Note: the PDK is modified. The flow below ran on IHP SG13G2 with a modified .lib file, in which the cells' delays, pin capacitances and power were randomly rescaled. The results are therefore not those of the original IHP SG13G2. The other PDK files (.lef, .gds, wire RC) are unchanged.

$ cat src/rtl/muldiv_ctrl.sv
// muldiv_ctrl - multicycle MULT/MULTU/DIV/DIVU sequencer and HI/LO owner.
//
// Sits in EX beside the ALU. Accepts one operation at a time, runs STEPS
// shift-add (multiply) or restoring-divide iterations on operand magnitudes,
// then applies sign correction in a single FIX cycle that writes HI/LO.
// Also services MTHI/MTLO writes and raises a stall while HI/LO cannot be
// read or written because an operation is still in flight.
//
// Optional build macro: MULDIV_EARLY_OUT_EN
//   When defined, MULTU with a multiplier of 0 or 1, and any divide by zero,
//   skip RUN and go straight to FIX (result one edge after start is sampled).
//
// Ports
//   clk         in   system clock, rising edge
//   rst         in   asynchronous active-high reset
//   start       in   begin the operation selected by op
//   op[1:0]     in   00 MULTU, 01 DIVU, 10 MULT, 11 DIV
//   src_a       in   multiplicand / dividend (rs)
//   src_b       in   multiplier / divisor (rt)
//   hilo_rd     in   EX stage holds MFHI or MFLO
//   hilo_we     in   bit1 MTHI, bit0 MTLO
//   hilo_wdata  in   data for MTHI/MTLO
//   busy        out  operation in progress (RUN or FIX)
//   done        out  one-cycle pulse after HI/LO were written by an operation
//   stall       out  freeze IF/ID/EX
//   hi, lo      out  HI and LO registers
//   dbg_state   out  current FSM state (0 IDLE, 1 RUN, 2 FIX)
//
// Handshake: start is a single-cycle request sampled on a clk edge; it is
// accepted only when the FSM is in IDLE or FIX (FIX allows back-to-back
// issue) and silently dropped while in RUN. There is no ready/ack signal;
// the issuing pipeline uses busy/stall to learn when HI/LO are usable.
//
// STEPS must equal WIDTH: one quotient/product bit is produced per step.

module muldiv_ctrl #(
  parameter int WIDTH = 32,
  parameter int STEPS = 32
) (
  input  logic             clk,
  input  logic             rst,
  input  logic             start,
  input  logic [1:0]       op,
  input  logic [WIDTH-1:0] src_a,
  input  logic [WIDTH-1:0] src_b,
  input  logic             hilo_rd,
  input  logic [1:0]       hilo_we,
  input  logic [WIDTH-1:0] hilo_wdata,
  output logic             busy,
  output logic             done,
  output logic             stall,
  output logic [WIDTH-1:0] hi,
  output logic [WIDTH-1:0] lo,
  output logic [1:0]       dbg_state
);

  localparam int CW = $clog2(STEPS + 1);

  typedef enum logic [1:0] {
    S_IDLE = 2'd0,
    S_RUN  = 2'd1,
    S_FIX  = 2'd2
  } state_e;

  state_e           state_q, state_d;
  logic [CW-1:0]    cnt_q, cnt_d;
  // acc_hi/acc_lo: multiply = {partial product, remaining multiplier bits};
  // divide = {partial remainder, dividend bits shifting out / quotient in}.
  logic [WIDTH-1:0] acc_hi_q, acc_hi_d;
  logic [WIDTH-1:0] acc_lo_q, acc_lo_d;
  // opnd: multiplicand magnitude for multiply, divisor magnitude for divide.
  logic [WIDTH-1:0] opnd_q, opnd_d;
  logic [WIDTH-1:0] a_raw_q, a_raw_d;
  logic             is_div_q, is_div_d;
  logic             neg_res_q, neg_res_d;
  logic             neg_rem_q, neg_rem_d;
  logic             div0_q, div0_d;
  logic [WIDTH-1:0] hi_q, hi_d;
  logic [WIDTH-1:0] lo_q, lo_d;
  logic             done_q, done_d;

  // Operand preparation at start.
  logic             a_neg, b_neg;
  logic [WIDTH-1:0] a_mag, b_mag;
  logic             accept;

  assign a_neg  = op[1] & src_a[WIDTH-1];
  assign b_neg  = op[1] & src_b[WIDTH-1];
  assign a_mag  = a_neg ? -src_a : src_a;
  assign b_mag  = b_neg ? -src_b : src_b;
  assign accept = start & (state_q != S_RUN);

  // One iteration of each algorithm.
  logic [WIDTH:0] mul_sum;
  logic [WIDTH:0] div_shift;
  logic [WIDTH:0] div_diff;
  logic           div_ge;

  assign mul_sum   = {1'b0, acc_hi_q} + {1'b0, (acc_lo_q[0] ? opnd_q : '0)};
  assign div_shift = {acc_hi_q, acc_lo_q[WIDTH-1]};
  assign div_diff  = div_shift - {1'b0, opnd_q};
  assign div_ge    = (div_shift >= {1'b0, opnd_q});

  // Sign correction applied in FIX. |-2^WIDTH-1| / 1 naturally yields the
  // 0x80..0 quotient after negation, so the overflow case needs no special path.
  logic [2*WIDTH-1:0] prod_raw, prod_fix;
  logic [WIDTH-1:0]   quot_fix, rem_fix;

  assign prod_raw = {acc_hi_q, acc_lo_q};
  assign prod_fix = neg_res_q ? -prod_raw : prod_raw;
  assign quot_fix = neg_res_q ? -acc_lo_q : acc_lo_q;
  assign rem_fix  = neg_rem_q ? -acc_hi_q : acc_hi_q;

  always_comb begin
    state_d   = state_q;
    cnt_d     = cnt_q;
    acc_hi_d  = acc_hi_q;
    acc_lo_d  = acc_lo_q;
    opnd_d    = opnd_q;
    a_raw_d   = a_raw_q;
    is_div_d  = is_div_q;
    neg_res_d = neg_res_q;
    neg_rem_d = neg_rem_q;
    div0_d    = div0_q;
    hi_d      = hi_q;
    lo_d      = lo_q;
    done_d    = (state_q == S_FIX);

    case (state_q)
      S_IDLE: begin
        // MTHI/MTLO only land while nothing is in flight.
        if (hilo_we[1]) hi_d = hilo_wdata;
        if (hilo_we[0]) lo_d = hilo_wdata;
      end
      S_RUN: begin
        if (is_div_q) begin
          acc_hi_d = div_ge ? div_diff[WIDTH-1:0] : div_shift[WIDTH-1:0];
          acc_lo_d = {acc_lo_q[WIDTH-2:0], div_ge};
        end else begin
          acc_hi_d = mul_sum[WIDTH:1];
          acc_lo_d = {mul_sum[0], acc_lo_q[WIDTH-1:1]};
        end
        cnt_d = cnt_q + CW'(1);
        if (cnt_q == CW'(STEPS - 1)) state_d = S_FIX;
      end
      S_FIX: begin
        if (div0_q) begin
          lo_d = '1;
          hi_d = a_raw_q;
        end else if (is_div_q) begin
          lo_d = quot_fix;
          hi_d = rem_fix;
        end else begin
          lo_d = prod_fix[WIDTH-1:0];
          hi_d = prod_fix[2*WIDTH-1:WIDTH];
        end
        state_d = S_IDLE;
      end
      default: state_d = S_IDLE;
    endcase

    // A start in IDLE or FIX latches operands; the FIX-cycle HI/LO write
    // above still completes on the same edge.
    if (accept) begin
      is_div_d  = op[0];
      neg_res_d = a_neg ^ b_neg;
      neg_rem_d = a_neg;
      a_raw_d   = src_a;
      div0_d    = op[0] & (src_b == '0);
      acc_hi_d  = '0;
      acc_lo_d  = op[0] ? a_mag : b_mag;
      opnd_d    = op[0] ? b_mag : a_mag;
      cnt_d     = '0;
      state_d   = S_RUN;
`ifdef MULDIV_EARLY_OUT_EN
      // Trivial MULTU: product is 0 or a, preloaded so FIX sees it directly.
      if (op == 2'b00 && b_mag[WIDTH-1:1] == '0) begin
        acc_lo_d = b_mag[0] ? a_mag : '0;
        state_d  = S_FIX;
      end
      if (op[0] && src_b == '0) state_d = S_FIX;
`endif
    end
  end

  always_ff @(posedge clk or posedge rst) begin
    if (rst) begin
      state_q   <= S_IDLE;
      cnt_q     <= '0;
      acc_hi_q  <= '0;
      acc_lo_q  <= '0;
      opnd_q    <= '0;
      a_raw_q   <= '0;
      is_div_q  <= 1'b0;
      neg_res_q <= 1'b0;
      neg_rem_q <= 1'b0;
      div0_q    <= 1'b0;
      hi_q      <= '0;
      lo_q      <= '0;
      done_q    <= 1'b0;
    end else begin
      state_q   <= state_d;
      cnt_q     <= cnt_d;
      acc_hi_q  <= acc_hi_d;
      acc_lo_q  <= acc_lo_d;
      opnd_q    <= opnd_d;
      a_raw_q   <= a_raw_d;
      is_div_q  <= is_div_d;
      neg_res_q <= neg_res_d;
      neg_rem_q <= neg_rem_d;
      div0_q    <= div0_d;
      hi_q      <= hi_d;
      lo_q      <= lo_d;
      done_q    <= done_d;
    end
  end

  assign busy      = (state_q != S_IDLE);
  assign done      = done_q;
  assign stall     = busy & (hilo_rd | (hilo_we != 2'b00));
  assign hi        = hi_q;
  assign lo        = lo_q;
  assign dbg_state = state_q;

endmodule

$ cat config.mk
export PLATFORM = ihp-sg13g2
export DESIGN_NAME = muldiv_ctrl
export DESIGN_NICKNAME = d
export VERILOG_FILES = /design/src/rtl/muldiv_ctrl.sv
export SDC_FILE = /design/constraint.sdc
export NUM_CORES = 1
export LEC_CHECK = 0
export BUFFER_PORTS_ARGS = -buffer_cell sg13g2_buf_2
export CORE_MARGIN = 25
export CORE_UTILIZATION = 51
export DETAILED_ROUTE_END_ITERATION = 12
export LIB_FILES = /design/modified/sg13g2_stdcell_typ_1p20V_25C.lib
export PLACE_DENSITY = 0.74
export SYNTH_ARGS = -nofsm -noshare
export SYNTH_HDL_FRONTEND = slang
export SYNTH_SLANG_ARGS = --single-unit
$ cat constraint.sdc
create_clock -name clk -period 11.3 [get_ports clk]
set_input_delay 2.26 -clock clk [delete_from_list [all_inputs] [get_ports clk]]
set_output_delay 2.26 -clock clk [all_outputs]
set_load 0.05 [all_outputs]
$ cat ihp-sg13g2_excerpts/config.mk
# Some lines of ihp-sg13g2/config.mk
# A value set with ?= is a default, which the design's own settings replace.
export DONT_USE_CELLS += \
sg13g2_lgcp_1 \
sg13g2_sighold \
sg13g2_slgcp_1 \
sg13g2_dfrbp_2
export IO_PLACER_V ?= Metal2
export IO_PLACER_H ?= Metal3
export MIN_ROUTING_LAYER    ?= Metal2
export MAX_ROUTING_LAYER    ?= Metal5
$ cat ihp-sg13g2_excerpts/tech.lef
# Some lines of ihp-sg13g2/lef/sg13g2_tech.lef
LAYER Metal1
  TYPE ROUTING ;
  DIRECTION HORIZONTAL ;
  PITCH 0.42 ;
  WIDTH 0.16 ;
END Metal1
LAYER Metal2
  TYPE ROUTING ;
  DIRECTION VERTICAL ;
  PITCH 0.48 ;
  WIDTH 0.20 ;
END Metal2
LAYER Metal3
  TYPE ROUTING ;
  DIRECTION HORIZONTAL ;
  PITCH 0.42 ;
  WIDTH 0.20 ;
END Metal3
LAYER Metal4
  TYPE ROUTING ;
  DIRECTION VERTICAL ;
  PITCH 0.48 ;
  WIDTH 0.20 ;
END Metal4
LAYER Metal5
  TYPE ROUTING ;
  DIRECTION HORIZONTAL ;
  PITCH 0.42 ;
  WIDTH 0.20 ;
END Metal5
# Some lines of ihp-sg13g2/lef/sg13g2_stdcell.lef
SITE CoreSite
  CLASS CORE ;
  SIZE 0.48 BY 3.78 ;
END CoreSite
$ cat ihp-sg13g2_excerpts/setRC.tcl
# Some lines of ihp-sg13g2/setRC.tcl
# Resistance in kohm and capacitance in pF, per um of wire. Final timing uses extracted values instead.
set_layer_rc -layer Metal2 -resistance 2.53519E-03 -capacitance 1.69121E-04
set_layer_rc -layer Metal3 -resistance 1.54329E-03 -capacitance 1.82832E-04
set_layer_rc -layer Metal4 -resistance 6.31424E-04 -capacitance 1.66454E-04
set_layer_rc -layer Metal5 -resistance 6.84051E-04 -capacitance 8.57431E-05
set_wire_rc -signal -resistance 2.07259E-03 -capacitance 1.73072E-04
set_wire_rc -clock -resistance 2.48603E-03 -capacitance 1.44812E-04
$ cat ihp-sg13g2_excerpts/modified/cells.lib
/* modified .lib (not the original values) */
/* Excerpt of the modified library that the flow read. It holds, for a selection of cell families,
   the type with the most total area after synthesis of the first run. It also covers part of the
   worst setup path after synthesis of the first run. Delay tables are given for some arcs of that
   path, cut to the rows and columns near its slews and loads. The other tables are samples, cut to
   their first index points. Other cells, attributes and tables are omitted. */
/* /design/modified/sg13g2_stdcell_typ_1p20V_25C.lib (modified) */
library (sg13g2_stdcell_typ_1p20V_25C) {
  delay_model : table_lookup;
  capacitive_load_unit (1,pf);
  leakage_power_unit : "1pW";
  time_unit : "1ns";
  voltage_unit : "1V";
  nom_voltage : 1.2;
  power_lut_template (POWER_7x7ds1) {
    variable_1 : input_transition_time;
    variable_2 : total_output_net_capacitance;
  }
  lu_table_template (TIMING_DELAY_7x7ds1) {
    variable_1 : input_net_transition;
    variable_2 : total_output_net_capacitance;
  }
  power_lut_template (passive_POWER_7x1ds1) {
    variable_1 : input_transition_time;
  }
  cell (sg13g2_a21oi_1) {
    area : 9.072;
    cell_leakage_power : 45.7908;
    pin (Y) {
      direction : "output";
      function : "!((A1*A2)+B1)";
      timing () {
        related_pin : "A1";
        timing_sense : negative_unate;
        timing_type : combinational;
        cell_rise (TIMING_DELAY_7x7ds1) {
          index_1 ("0.0186, 0.0966, 0.174");
          index_2 ("0.001, 0.0234");
          values ( \
            "0.03659, 0.139388", \
            "0.0566653, 0.164706", \
            "0.0676545, 0.185993" \
          );
        }
      }
    }
    pin (A1) {
      direction : "input";
      capacitance : 0.00232072;
      rise_capacitance : 0.00229916;
      fall_capacitance : 0.00234228;
    }
    pin (A2) {
      direction : "input";
      capacitance : 0.00234811;
      rise_capacitance : 0.00238378;
      fall_capacitance : 0.00231243;
    }
    pin (B1) {
      direction : "input";
      capacitance : 0.00221628;
      rise_capacitance : 0.00227058;
      fall_capacitance : 0.002162;
    }
  }
  cell (sg13g2_and2_1) {
    area : 9.072;
    cell_leakage_power : 88.0704;
    pin (X) {
      direction : "output";
      function : "(A*B)";
      timing () {
        related_pin : "B";
        timing_sense : positive_unate;
        timing_type : combinational;
        cell_fall (TIMING_DELAY_7x7ds1) {
          index_1 ("0.0186, 0.0966, 0.174");
          index_2 ("0.039, 0.0648");
          values ( \
            "0.136186, 0.187528", \
            "0.16929, 0.220585", \
            "0.191508, 0.242893" \
          );
        }
      }
    }
    pin (A) {
      direction : "input";
      capacitance : 0.00203405;
      rise_capacitance : 0.0020355;
      fall_capacitance : 0.00203259;
    }
    pin (B) {
      direction : "input";
      capacitance : 0.0020289;
      rise_capacitance : 0.0020716;
      fall_capacitance : 0.00198619;
    }
  }
  cell (sg13g2_buf_1) {
    area : 7.2576;
    cell_leakage_power : 49.6426;
    pin (X) {
      direction : "output";
      function : "A";
      timing () {
        related_pin : "A";
        timing_sense : positive_unate;
        timing_type : combinational;
        cell_rise (TIMING_DELAY_7x7ds1) {
          index_1 ("0.0186, 0.0966");
          index_2 ("0.001, 0.0234");
          values ( \
            "0.0492039, 0.114162", \
            "0.0821446, 0.147736" \
          );
        }
      }
      internal_power () {
        related_pin : "A";
        rise_power (POWER_7x7ds1) {
          index_1 ("0.0186, 0.0966");
          index_2 ("0.001, 0.0234, 0.039");
          values ( \
            "0.00525727, 0.00563447, 0.00562478", \
            "0.00500761, 0.00531678, 0.00538744" \
          );
        }
      }
    }
    pin (A) {
      direction : "input";
      capacitance : 0.00162964;
      rise_capacitance : 0.00165077;
      fall_capacitance : 0.00160852;
    }
  }
  cell (sg13g2_dfrbpq_1) {
    area : 48.9888;
    cell_leakage_power : 188.891;
    pin (Q) {
      direction : "output";
      function : "IQ";
      timing () {
        related_pin : "CLK";
        timing_sense : non_unate;
        timing_type : rising_edge;
        cell_rise (TIMING_DELAY_7x7ds1) {
          index_1 ("0.0186, 0.0966");
          index_2 ("0.001, 0.0234, 0.039");
          values ( \
            "0.189138, 0.268083, 0.320495", \
            "0.234598, 0.314239, 0.366792" \
          );
        }
      }
    }
    pin (CLK) {
      direction : "input";
      capacitance : 0.00229883;
      rise_capacitance : 0.00246456;
      fall_capacitance : 0.00210549;
      internal_power () {
        rise_power (passive_POWER_7x1ds1) {
          index_1 ("0.0186, 0.0966, 0.174");
          values ( \
            "0.0133666, 0.0128992, 0.0129311" \
          );
        }
      }
    }
    pin (D) {
      direction : "input";
      capacitance : 0.00117828;
      rise_capacitance : 0.00116991;
      fall_capacitance : 0.00118667;
    }
    pin (RESET_B) {
      direction : "input";
      capacitance : 0.00422193;
      rise_capacitance : 0.00423017;
      fall_capacitance : 0.00421506;
    }
    ff (IQ,IQN) {
      clear : "RESET_B'";
      clocked_on : "CLK";
      next_state : "D";
    }
  }
  cell (sg13g2_inv_1) {
    area : 5.4432;
    cell_leakage_power : 29.6115;
    pin (Y) {
      direction : "output";
      function : "!(A)";
      timing () {
        related_pin : "A";
        timing_sense : negative_unate;
        timing_type : combinational;
        cell_rise (TIMING_DELAY_7x7ds1) {
          index_1 ("0.0186, 0.0966");
          index_2 ("0.001, 0.0234");
          values ( \
            "0.0213873, 0.0882928", \
            "0.0414267, 0.132474" \
          );
        }
      }
    }
    pin (A) {
      direction : "input";
      capacitance : 0.00266673;
      rise_capacitance : 0.00271486;
      fall_capacitance : 0.00261861;
    }
  }
  cell (sg13g2_mux2_1) {
    area : 18.144;
    cell_leakage_power : 172.437;
    pin (X) {
      direction : "output";
      function : "(!S*A0)+(S*A1)";
      timing () {
        related_pin : "A0";
        timing_sense : positive_unate;
        timing_type : combinational;
        cell_rise (TIMING_DELAY_7x7ds1) {
          index_1 ("0.0186, 0.0966, 0.174");
          index_2 ("0.001, 0.0234");
          values ( \
            "0.0800954, 0.151691", \
            "0.1161, 0.188033", \
            "0.1406, 0.213439" \
          );
        }
      }
    }
    pin (A0) {
      direction : "input";
      capacitance : 0.0025303;
      rise_capacitance : 0.00256894;
      fall_capacitance : 0.00249165;
    }
    pin (A1) {
      direction : "input";
      capacitance : 0.002625;
      rise_capacitance : 0.00266348;
      fall_capacitance : 0.00258651;
    }
    pin (S) {
      direction : "input";
      capacitance : 0.00459578;
      rise_capacitance : 0.0046379;
      fall_capacitance : 0.00455367;
    }
  }
  cell (sg13g2_nand2_1) {
    area : 7.2576;
    cell_leakage_power : 58.4968;
    pin (Y) {
      direction : "output";
      function : "!(A*B)";
      timing () {
        related_pin : "A";
        timing_sense : negative_unate;
        timing_type : combinational;
        cell_rise (TIMING_DELAY_7x7ds1) {
          index_1 ("0.0186, 0.0966");
          index_2 ("0.001, 0.0234, 0.039");
          values ( \
            "0.0159026, 0.0608022, 0.0910672", \
            "0.0305939, 0.0906591, 0.122004" \
          );
        }
      }
    }
    pin (A) {
      direction : "input";
      capacitance : 0.00297251;
      rise_capacitance : 0.00301547;
      fall_capacitance : 0.00292955;
    }
    pin (B) {
      direction : "input";
      capacitance : 0.00306746;
      rise_capacitance : 0.00318891;
      fall_capacitance : 0.00294601;
    }
  }
  cell (sg13g2_nor2_1) {
    area : 7.2576;
    cell_leakage_power : 40.6325;
    pin (Y) {
      direction : "output";
      function : "!(A+B)";
      timing () {
        related_pin : "A";
        timing_sense : negative_unate;
        timing_type : combinational;
        cell_rise (TIMING_DELAY_7x7ds1) {
          index_1 ("0.0186, 0.0966, 0.174");
          index_2 ("0.001, 0.0234");
          values ( \
            "0.0453037, 0.18675", \
            "0.0708594, 0.220363", \
            "0.0847454, 0.249692" \
          );
        }
      }
    }
    pin (A) {
      direction : "input";
      capacitance : 0.00212848;
      rise_capacitance : 0.00210853;
      fall_capacitance : 0.00214843;
    }
    pin (B) {
      direction : "input";
      capacitance : 0.00204334;
      rise_capacitance : 0.00209494;
      fall_capacitance : 0.00199174;
    }
  }
  cell (sg13g2_o21ai_1) {
    area : 9.072;
    cell_leakage_power : 74.7176;
    pin (Y) {
      direction : "output";
      function : "!((A1+A2)*B1)";
      timing () {
        related_pin : "A1";
        timing_sense : negative_unate;
        timing_type : combinational;
        cell_rise (TIMING_DELAY_7x7ds1) {
          index_1 ("0.0186, 0.0966");
          index_2 ("0.001, 0.0234");
          values ( \
            "0.0568153, 0.190083", \
            "0.0810461, 0.217627" \
          );
        }
      }
      internal_power () {
        related_pin : "B1";
        rise_power (POWER_7x7ds1) {
          index_1 ("0.0186, 0.0966");
          index_2 ("0.001, 0.0234, 0.039");
          values ( \
            "0.0021922, 0.00285698, 0.00284711", \
            "0.00199367, 0.00255146, 0.0026019" \
          );
        }
      }
    }
    pin (A1) {
      direction : "input";
      capacitance : 0.00333783;
      rise_capacitance : 0.00342954;
      fall_capacitance : 0.00324613;
    }
    pin (A2) {
      direction : "input";
      capacitance : 0.00330719;
      rise_capacitance : 0.00349226;
      fall_capacitance : 0.00312212;
    }
    pin (B1) {
      direction : "input";
      capacitance : 0.00317753;
      rise_capacitance : 0.00326662;
      fall_capacitance : 0.00308844;
    }
  }
  cell (sg13g2_or2_1) {
    area : 9.072;
    cell_leakage_power : 71.2349;
    pin (X) {
      direction : "output";
      function : "(A+B)";
    }
    pin (A) {
      direction : "input";
      capacitance : 0.00170344;
      rise_capacitance : 0.00169692;
      fall_capacitance : 0.00170995;
    }
    pin (B) {
      direction : "input";
      capacitance : 0.00158501;
      rise_capacitance : 0.00162078;
      fall_capacitance : 0.00154924;
    }
  }
  cell (sg13g2_or3_1) {
    area : 12.7008;
    pin (X) {
      direction : "output";
      function : "(A+B+C)";
      timing () {
        related_pin : "A";
        timing_sense : positive_unate;
        timing_type : combinational;
        cell_fall (TIMING_DELAY_7x7ds1) {
          index_1 ("0.0186, 0.0966");
          index_2 ("0.001, 0.0234");
          values ( \
            "0.15158, 0.237016", \
            "0.182369, 0.267982" \
          );
        }
      }
    }
    pin (A) {
      direction : "input";
      capacitance : 0.00179002;
      rise_capacitance : 0.00179732;
      fall_capacitance : 0.00178273;
    }
    pin (B) {
      direction : "input";
      capacitance : 0.00174406;
      rise_capacitance : 0.00176942;
      fall_capacitance : 0.00171871;
    }
    pin (C) {
      direction : "input";
      capacitance : 0.00165813;
      rise_capacitance : 0.00172458;
      fall_capacitance : 0.00159168;
    }
  }
  cell (sg13g2_xnor2_1) {
    area : 14.5152;
    cell_leakage_power : 72.0638;
    pin (Y) {
      direction : "output";
      function : "!(A^B)";
      timing () {
        related_pin : "A";
        timing_sense : non_unate;
        timing_type : combinational;
        cell_rise (TIMING_DELAY_7x7ds1) {
          index_1 ("0.0186, 0.0966");
          index_2 ("0.001, 0.0234, 0.039");
          values ( \
            "0.042429, 0.145404, 0.215551", \
            "0.0639115, 0.170495, 0.240926" \
          );
        }
      }
    }
    pin (A) {
      direction : "input";
      capacitance : 0.00421634;
      rise_capacitance : 0.00424124;
      fall_capacitance : 0.00419145;
    }
    pin (B) {
      direction : "input";
      capacitance : 0.00381623;
      rise_capacitance : 0.00383221;
      fall_capacitance : 0.00380026;
    }
  }
}
The following results are with the modified .lib, not the original.
# --- Use of the excerpt's cells after synthesis of the first run ---
synth_cell_usage:
  columns: ["cell", "count", "area_um2"]
  rows:
  - ["dfrbpq_1", 205, 10042.7]
  - ["buf_1", 343, 2489.4]
  - ["o21ai_1", 253, 2295.2]
  - ["xnor2_1", 152, 2206.3]
  - ["nand2_1", 239, 1734.6]
  - ["mux2_1", 88, 1596.7]
  - ["a21oi_1", 165, 1496.9]
  - ["nor2_1", 155, 1124.9]
  - ["inv_1", 118, 642.3]
  - ["or2_1", 47, 426.4]
  - ["and2_1", 39, 353.8]
  - ["or3_1", 14, 177.8]
  - ["types not in the excerpt (19)", 670, 7784.9]
  - ["total", 2488, 32371.8]

# --- Slew, load and delay along the worst setup path after synthesis of the first run ---
# OpenSTA, ideal clock, no wires.
synth_launch:
  path_kind: "input -> output"
  input_arrival_ns: 2.2600
synth_path_arcs:
  columns: ["cell", "pins", "edges", "input_transition_ns", "fanout", "output_load_pF", "arc_delay_ns", "out_arrival_ns"]
  rows:
  - ["or3_1", "A->X", "fall->fall", 0.0000, 1, 0.0020, 0.1480, 2.4080]
  - ["and2_1", "B->X", "fall->fall", 0.0354, 1, 0.0500, 0.1652, 2.5732]
synth_path_end:
  arrival_time_ns: 2.5732
  t_required_ns: 9.0400
  setup_slack_ns: 6.4668

The following results are with the modified .lib, not the original.
==> results of run 1 <==
synth_stat cells, drive strengths merged:
library cell / count / area [sq um]
a21o: 70 / 889
a21oi: 166 / 1510
a221oi: 99 / 1440
a22oi: 66 / 716
and2: 39 / 354
and3: 15 / 191
and4: 10 / 145
buf: 363 / 2700
dfrbpq: 205 / 10000
inv: 118 / 642
mux2: 88 / 1600
nand2: 239 / 1730
nand2b: 43 / 390
nand3: 65 / 590
nand3b: 11 / 140
nand4: 25 / 272
nor2: 155 / 1120
nor2b: 61 / 553
nor3: 69 / 633
nor4: 25 / 294
o21ai: 253 / 2300
or2: 47 / 426
or3: 14 / 178
or4: 17 / 247
xnor2: 152 / 2210
xor2: 73 / 1060
area by class of cell:
class	count	area, sq um
Multi-Input combinational cell	1802	19000
Fill cell	3563	28200
Inverter	118	642
Sequential cell	205	10000
Clock inverter	2	12.7
Timing Repair Buffer	422	3370
Clock buffer	33	1390
through the flow:
step,instance area (sq um),instances,hold slack (ns),worst slack [ns]
final,34400,2582,0.309,6.36
after global routing,34400,2582,0.318,6.33
after CTS,34400,2582,0.309,6.36
after detailed placement,33000,2547,0.300,6.36
after global placement,33000,2547,0.296,6.35
after floorplan,32400,2488,0.284,5.68
routing by layer:
layer,vias up,wire length [microns]
Metal3,936,36000
Metal4,15,6920
Metal5,-,57
Metal1,8779,-
Metal2,8447,39400
power by group:
part | switching [mW] | internal, mW | total, mW
Clock | 0.190 | 0.360 | 0.551
Sequential | 0.222 | 1.79 | 2.01
Combinational | 1.40 | 0.924 | 2.32
Total | 1.81 | 3.07 | 4.88
registers in the layout, indices dropped and copies added (netlist names):
| signal | cells |
|---|---|
| lo | 32 |
| acc_hi_q | 32 |
| hi | 32 |
| a_raw_q | 32 |
| div0_q | 1 |
| neg_rem_q | 1 |
| opnd_q | 32 |
| cnt_q | 6 |
| is_div_q | 1 |
| dbg_state | 2 |
| done | 1 |
| acc_lo_q | 32 |
| neg_res_q | 1 |
worst min-delay path, cell delays in order, from the launching register on:
cell	delay [ns]
dfrbpq_1	0.21
nand2_1	0.03
nand2_1	0.03
worst max-delay path by stage:
stage / from / end / slack, ns / cells after the start
floorplan: rst / a_raw_q[0]$_DFFE_PP0P_ / 5.68 / 1
global placement: hilo_we[0] / stall / 6.35 / 4
detailed placement: hilo_we[0] / stall / 6.36 / 4
CTS: hilo_we[0] / stall / 6.36 / 4
global route: hilo_we[0] / stall / 6.33 / 4
finish: hilo_we[0] / stall / 6.36 / 4
kinds of logic (layout without fill, tap and decap cells):
family	count (synthesis)	after routing	synth area share, %
flops	205	205	31.0
compound gates	654	654	21.2
mux	88	88	4.93
xor+xnor	225	225	10.1
buf+inv	481	575	10.3
simple gates	835	835	22.5
==> impl_metrics.csv, run 1 <==
group,metric,value,unit
run_status,status,"finished, final reports clean",
floorplan,die_area,0.0912,sq mm
placed_design,detailed_place_hpwl,68000,microns
worst_hold_path,hold_end,"lo[18]$_DFFE_PP0P_",
timing,setup_tns,0,ns
pwr,ir_worst_vdd,3410,uV
floorplan,initial_core_util,51.7,%
cts,clockRootBuffer,"buf_8",
setup_path,cp_data_arrival_time,2.68,ns
placed_design,numPortBuffers,172,
timing,drv_fanout,0,
cts,cts_hold_buf,0,
setup_path,crit_fanout,2,
cts,clkLatencyLatePin,0.28,ns
setup_path,cp_cell_sequence,"buf_2 > or3_1 > and2_1 > buf_2",
cts,post_cts_resized,0,
cells_and_area,mostFrequentLayoutCells,"o21ai_1, buf_1, nand2_1, dfrbpq_1, buf_2",
global_routing,grt_pass1_wl,125000,microns
worst_hold_path,hp-start,"lo[18]$_DFFE_PP0P_",
logic_synthesis,avgSynthCellArea,13.0,sq um
pwr,leakagePower,883,nW
timing,rsz0062_at_grt,"false",
setup_path,cp-start-kind,"primary input",
cells_and_area,final_common_cell,"o21ai_1",
route,vias,18177,
timing,fmax,0.202,GHz
logic_synthesis,netlist_area,0.0324,sq mm
route,drt-initial-drc-count,1644,
route,routed_wl,82500,microns
timing,min_period,4.94,ns
floorplan,coreArea,0.0626,sq mm
setup_path,crit_buf_inv,2,
setup_path,slowest_stage,"or3_1",
setup_path,reg2regPathDepth,19,
cts,h-tree-depth,2,
floorplan,die_w,302,microns
pwr,p_total,4.88,mW
worst_hold_path,hold_class,"flop to flop",
logic_synthesis,yosysSeqAreaShare,31.0,%
timing,finalSetupViolations,0,
setup_path,crit_type,"primary input to output pin",
cells_and_area,final_nets,2684,
cells_and_area,area_delta_synth_final,6.40,%
floorplan,fp.dieH,302,microns
cts,cts_setup_buffers,0,
global_routing,grt_antenna_before_repair,0,
floorplan,rows,66,
logic_synthesis,syn-num-nets,2592,
global_routing,grt_pass1_vias,17470,
logic_synthesis,netlist_instances,2488,
timing,finClkSkew,0.00992,ns
cells_and_area,final_layout_size_suffix_gt1_share,8.13,%
route,drt_first_pass_iters,5,
global_routing,globalRoutemetal3Util,18.3,%
setup_path,cp_data_required_time,9.04,ns
route,drcViolationCount,0,
global_routing,grt_use_metal2,28.4,%
pwr,p_per_area,142,mW/mm^2
route,vias_per_cell,7.04,
timing,final_hold_viol_count,0,
global_routing,top_usage_layer,"Metal2",
logic_synthesis,ys_seq_elements,205,
run,max_cap_viol_count,0,
placed_design,routabilityCongestion,0.553,
global_routing,grt_max_degree,9,
cts,cts_made_buffers,31,
setup_path,worstSetupEndpointType,"output pin",
route,ant_nets,0,
cells_and_area,n_antenna_cell,0,
cells_and_area,fin_util,55.0,%
setup_path,rr_endpoint,"acc_hi_q[28]$_DFFE_PP0P_",
logic_synthesis,synth.distinct_cells,31,
global_routing,grt_use_total,11.6,%
cts,cts_num_sinks,205,
cts,cts_tree,"done",
floorplan,taps,0,
cts,clkTransAtPathRegs,0.02,ns
timing,maxSlewHeadroom,70.6,%
setup_path,r2r-start,"acc_lo_q[0]$_DFFE_PP0P_",
timing,finalCritPeriodShare,43.7,%
worst_hold_path,hold_depth,2,
cts,clockBufferDepth,3,
setup_path,crit_family,"simple AND/OR/NAND/NOR gates",
floorplan,ioPinCount,173,
route,drt-wirelength-per-cell,31.9,microns
setup_path,slowest_delay,0.16,ns
timing,tightest_slew,0.738,ns
setup_path,cpMostUsedCell,"buf_2",
timing,final-max-slew-violation-count,0,
global_routing,grtUsagemetal4,1.05,%
setup_path,rrSetupSlack,8.07,ns
logic_synthesis,ys_warn_count,1,
global_routing,grt_overflow,0,
(Power assumes the default switching activity.)
==> run 2, diff against run 1 <==
- clock period: 11.3 -> 4.6 ns (I/O delays scaled with it)
The following results are with the modified .lib, not the original.
==> impl_metrics.csv, run 2 (synthesis results as in run 1) <==
group,metric,value,unit
run_status,status,"finished, final reports clean",
cells_and_area,area_delta_synth_final,6.46,%
setup_path,crit_path_end,"hi[5]$_DFFE_PP0P_",
cells_and_area,nFillCells,3540,
floorplan,die_area,0.0912,sq mm
worst_hold_path,hp-start,"a_raw_q[31]$_DFFE_PP0P_",
worst_hold_path,hold_class,"flop to flop",
pwr,p_per_area,350,mW/mm^2
setup_path,slowest_delay,0.38,ns
timing,rsz0062_at_grt,"false",
route,drt-wirelength-per-cell,32.5,microns
route,drcViolationCount,0,
route,vias,18452,
run,max_cap_viol_count,0,
timing,finalSetupViolations,0,
route,wl_metal4,6930,microns
route,vias_per_cell,7.15,
pwr,clockPowerShare,11.3,%
timing,min_period,3.08,ns
placed_design,numPortBuffers,172,
placed_design,dp.cells,2548,
global_routing,grt_max_degree,9,
timing,final_hold_viol_count,0,
global_routing,grt_antenna_before_repair,0,
route,wl_metal3,36600,microns
placed_design,dpl_worst_slack,1.42,ns
global_routing,grt_use_total,11.8,%
global_routing,grt_overflow,0,
setup_path,rr_endpoint,"hi[5]$_DFFE_PP0P_",
global_routing,grt_pass1_vias,17437,
setup_path,worstSetupEndpointType,"flop",
floorplan,fp.dieH,302,microns
floorplan,coreArea,0.0626,sq mm
setup_path,crit_fanout,8,
cts,clockBufferDepth,3,
setup_path,rrSetupSlack,1.52,ns
cells_and_area,mostFrequentLayoutCells,"o21ai_1, buf_1, nand2_1, dfrbpq_1, buf_2",
pwr,ir_worst_vdd,10700,uV
setup_path,reg2regPathDepth,12,
floorplan,taps,0,
route,routed_wl,83900,microns
route,ant_nets,0,
timing,tightest_slew,0.629,ns
cts,cts_hold_buf,0,
timing,fin_hold_ws,0.305,ns
timing,setup_slack,1.52,ns
cts,cts_setup_buffers,0,
timing,maxSlewHeadroom,74.9,%
global_routing,grt_pass1_wl,126000,microns
cells_and_area,n_antenna_cell,0,
pwr,switching_share,37.3,%
setup_path,crit_type,"flop to flop",
floorplan,initial_core_util,51.7,%
cells_and_area,final_common_cell,"o21ai_1",
floorplan,die_w,302,microns
setup_path,crit_family,"simple AND/OR/NAND/NOR gates",
setup_path,critical_path_depth,12,
placed_design,routabilityCongestion,0.572,
setup_path,cpMostUsedCell,"or4_1",
cts,post_cts_resized,0,
timing,final-max-slew-violation-count,0,
pwr,power.switching,4.49,mW
setup_path,cp-startpoint,"acc_lo_q[0]$_DFFE_PP0P_",
pwr,power.internal,7.56,mW
setup_path,r2r-start,"acc_lo_q[0]$_DFFE_PP0P_",
floorplan,ioPinCount,173,
cts,cts_num_sinks,205,
cts,cts_tree,"done",
pwr,p_seq_share,41.2,%
route,drt-initial-drc-count,1600,
route,drt_first_pass_iters,5,
setup_path,cp_data_required_time,4.71,ns
cells_and_area,layoutNonFillerInstCount,2582,
setup_path,cp-start-kind,"flop",
cts,clkTransAtPathRegs,0.02,ns
route,wl_metal2,40300,microns
pwr,comb_power_share,47.4,%
setup_path,cp_cell_sequence,"or4_1 > or4_1 > or4_1 > or4_1 > or4_1 > nor3_2 > a21o_1 > buf_1 > buf_1 > o21ai_1 > xnor2_1 > a221oi_1",
cts,clkLatencyLatePin,0.28,ns
setup_path,cp_data_arrival_time,3.19,ns
timing,drv_fanout,0,
cts,h-tree-depth,2,
timing,finalCritPeriodShare,67.0,%
cells_and_area,final_nets,2685,
timing,setup_tns,0,ns
timing,fmax,0.324,GHz
setup_path,crit_buf_inv,2,
placed_design,detailed_place_hpwl,69500,microns
floorplan,rows,66,
setup_path,slowest_stage,"or4_1",
pwr,leakagePower,883,nW
cts,clockRootBuffer,"buf_8",
cells_and_area,final_layout_size_suffix_gt1_share,8.17,%
cts,cts_made_buffers,31,
timing,finClkSkew,0.00891,ns
run 2: power by group through the flow:
stage,combinational [mW],clock (mW),sequential [mW]
after CTS,5.61,1.36,4.96
final,5.72,1.37,4.97
after floorplan,4.11,0,5.01
after detailed placement,5.57,0,4.98
after global routing,6.24,1.43,5.05
after global placement,5.41,0,4.96
run 2: worst min-delay path, cell delays in order (launching register included):
cell,delay [ns]
dfrbpq_1,0.21
nand2_1,0.03
o21ai_1,0.03
run 2: how the worst min path moves through the flow:
stage	to	slack [ns]	depth (start not counted)
global placement	a_raw_q[15]$_DFFE_PP0P_	0.30	2
floorplan	a_raw_q[19]$_DFFE_PP0P_	0.28	2
finish	a_raw_q[31]$_DFFE_PP0P_	0.31	2
detailed placement	a_raw_q[31]$_DFFE_PP0P_	0.30	2
global route	a_raw_q[31]$_DFFE_PP0P_	0.32	2
CTS	a_raw_q[31]$_DFFE_PP0P_	0.31	2
run 2: routing by layer:
| metal | share of wire, % | track usage [%] |
|---|---|---|
| Metal5 | 0.13 | 0 |
| Metal3 | 44 | 18.2 |
| Metal4 | 8.3 | 1.09 |
| Metal2 | 48 | 29.1 |
run 2: cell type report:
class / instances / area, sq um / area share [%]
clock buffers: 34 / 1410 / 4.10
inverters: 118 / 642 / 1.86
multi-input cells: 1802 / 19000 / 55.1
flip-flops and latches: 205 / 10000 / 29.1
repair buffers: 423 / 3380 / 9.82
run 2: through the flow:
stage	util [%]	cell area, sq um	total power, mW
floorplan	-	32400	9.12
global placement	52.8	33100	10.4
detailed placement	52.8	33100	10.5
CTS	55.0	34500	11.9
global route	55.0	34500	12.7
finish	55.0	34500	12.1
==> run 3, diff against run 2 <==
- PLACE_DENSITY: 0.74 -> 0.77
- clock period: 4.6 -> 2.7 ns (I/O delays scaled with it)
The following results are with the modified .lib, not the original.
==> impl_metrics.csv, run 3 (synthesis results as in run 1) <==
group,metric,value,unit
cells_and_area,final_common_cell,"buf_1",
cells_and_area,area_delta_synth_final,7.24,%
timing,drv_fanout,0,
setup_path,r2r-start,"acc_lo_q[2]$_DFFE_PP0P_",
setup_path,rrSetupSlack,0.11,ns
floorplan,fp.dieH,302,microns
route,drcViolationCount,0,
worst_hold_path,hold_class,"flop to flop",
setup_path,cp-start-kind,"flop",
route,routed_wl,85800,microns
cts,clkTransAtPathRegs,0.03,ns
timing,final_hold_viol_count,0,
timing,finalCritPeriodShare,95.8,%
pwr,ir_worst_vdd,15900,uV
setup_path,crit_type,"flop to flop",
cells_and_area,multi_input_area,0.0190,sq mm
cells_and_area,n_antenna_cell,0,
pwr,power.internal,13.0,mW
cells_and_area,mostFrequentLayoutCells,"buf_1, o21ai_1, nand2_1, dfrbpq_1, buf_2",
setup_path,reg2regPathDepth,13,
worst_hold_path,hp-start,"lo[18]$_DFFE_PP0P_",
floorplan,coreArea,0.0626,sq mm
worst_hold_path,hold_depth,2,
placed_design,routabilityCongestion,0.540,
run,max_cap_viol_count,0,
cts,cts_made_buffers,31,
cts,clockRootBuffer,"buf_8",
setup_path,crit_family,"simple AND/OR/NAND/NOR gates",
setup_path,cp-startpoint,"acc_lo_q[2]$_DFFE_PP0P_",
floorplan,taps,0,
setup_path,cp_data_required_time,2.80,ns
cts,h-tree-depth,2,
global_routing,grt_antenna_before_repair,0,
floorplan,rows,66,
pwr,p_per_area,596,mW/mm^2
global_routing,grt_overflow,0,
route,wl_metal3,37400,microns
setup_path,worstSetupEndpointType,"flop",
setup_path,cp_cell_sequence,"or4_1 > or4_1 > or4_1 > or4_1 > or4_1 > nor3_2 > buf_2 > a21oi_2 > or4_1 > nor4_2 > nor2_1 > xnor2_1 > a221oi_1",
timing,finClkSkew,0.0117,ns
setup_path,rr_endpoint,"hi[27]$_DFFE_PP0P_",
pwr,p_seq_share,40.7,%
floorplan,die_w,302,microns
pwr,clockPowerShare,11.3,%
cells_and_area,final_nets,2714,
floorplan,die_area,0.0912,sq mm
global_routing,grt_pass1_vias,17667,
route,wl_metal4,8050,microns
timing,fmax,0.387,GHz
route,drt_first_pass_iters,5,
route,ant_nets,0,
floorplan,ioPinCount,173,
setup_path,slowest_delay,0.30,ns
cts,cts_tree,"done",
timing,maxSlewHeadroom,72.2,%
timing,min_period,2.59,ns
timing,finalSetupViolations,0,
setup_path,slowest_stage,"or4_1",
floorplan,initial_core_util,51.7,%
route,vias_per_cell,7.20,
route,drt-wirelength-per-cell,32.9,microns
timing,final-max-slew-violation-count,0,
cells_and_area,register_area,0.0100,sq mm
timing,tightest_slew,0.697,ns
cts,clockBufferDepth,3,
global_routing,grt_max_degree,9,
cts,cts_num_sinks,205,
route,drt-initial-drc-count,1804,
setup_path,cpMostUsedCell,"or4_1",
setup_path,cp_data_arrival_time,2.69,ns
run_status,status,"finished, final reports clean",
worst_hold_path,hold_end,"lo[18]$_DFFE_PP0P_",
timing,fin_hold_ws,0.307,ns
pwr,leakagePower,878,nW
pwr,power.switching,7.72,mW
cells_and_area,layoutNonFillerInstCount,2611,
global_routing,grt_use_total,12.0,%
global_routing,grt_pass1_wl,128000,microns
cells_and_area,final_layout_size_suffix_gt1_share,8.73,%
placed_design,dp.cells,2573,
cells_and_area,nFillCells,3518,
route,vias,18797,
placed_design,numPortBuffers,172,
placed_design,detailed_place_hpwl,71100,microns
setup_path,crit_buf_inv,1,
pwr,switching_share,37.3,%
setup_path,crit_fanout,6,
cts,clkLatencyLatePin,0.28,ns
route,wl_metal2,40300,microns
pwr,comb_power_share,48.1,%
[run 3: metal layers]
| metal | share of wire (%) | vias to the layer above | track usage, % |
|---|---|---|---|
| Metal2 | 47 | 8761 | 29.5 |
| Metal3 | 44 | 1179 | 18.8 |
| Metal1 | - | 8844 | - |
| Metal5 | 0.11 | - | 0 |
| Metal4 | 9.4 | 13 | 0.923 |
[run 3: layout make-up]
type                    instances  share of cell area (%)
flip-flops and latches        205                    28.9
clock buffers                  34                    4.07
repair buffers                452                    10.4
multi-input cells            1802                    54.7
inverters                     118                    1.86
[run 3: how the worst max path moves through the flow]
stage | to | slack (ns) | cells after the start
global route | hi[27]$_DFFE_PP0P_ | -0.003 | 13
global placement | hi[31]$_DFFE_PP0P_ | 0.11 | 12
CTS | hi[27]$_DFFE_PP0P_ | 0.03 | 13
detailed placement | hi[27]$_DFFE_PP0P_ | 0.008 | 12
finish | hi[27]$_DFFE_PP0P_ | 0.11 | 13
floorplan | hi[31]$_DFFE_PP0P_ | 0.15 | 18
[run 3: power by group through the flow]
stage | sequential [mW] | combinational, mW | clock (mW)
after floorplan | 8.50 | 7.00 | 0
after global placement | 8.38 | 9.34 | 0
after detailed placement | 8.41 | 9.65 | 0
after CTS | 8.38 | 9.72 | 2.32
after global routing | 8.54 | 10.8 | 2.43
final | 8.41 | 9.94 | 2.33
[run 3: timing repair]
item | 4_1_cts | 5_1_grt
setup endpoints to repair | 1 | 37
setup buffers | 1 | 3
hold buffers | 0 | 0
pin swaps | 2 | 5
resized for setup | 0 | 8
[run 3: per-stage QoR]
step	power [mW]	worst slack, ns	cell area, sq um	utilization (%)	setup TNS [ns]
after floorplan	15.5	0.147	32400	-	0
after global placement	17.7	0.112	33300	53.1	0
after detailed placement	18.1	0.00807	33300	53.1	0
after CTS	20.4	0.0253	34700	55.4	0
after global routing	21.8	-0.00309	34700	55.4	-0.00309
final	20.7	0.113	34700	55.4	0
[run 3: worst reg2reg max path: cells and delay by family (launching register included)]
family          cells  stage delay (ns)
compound gates      2             0.18
xor+xnor            1             0.09
buf+inv             1             0.12
flops               1             0.24
simple gates        9             1.79
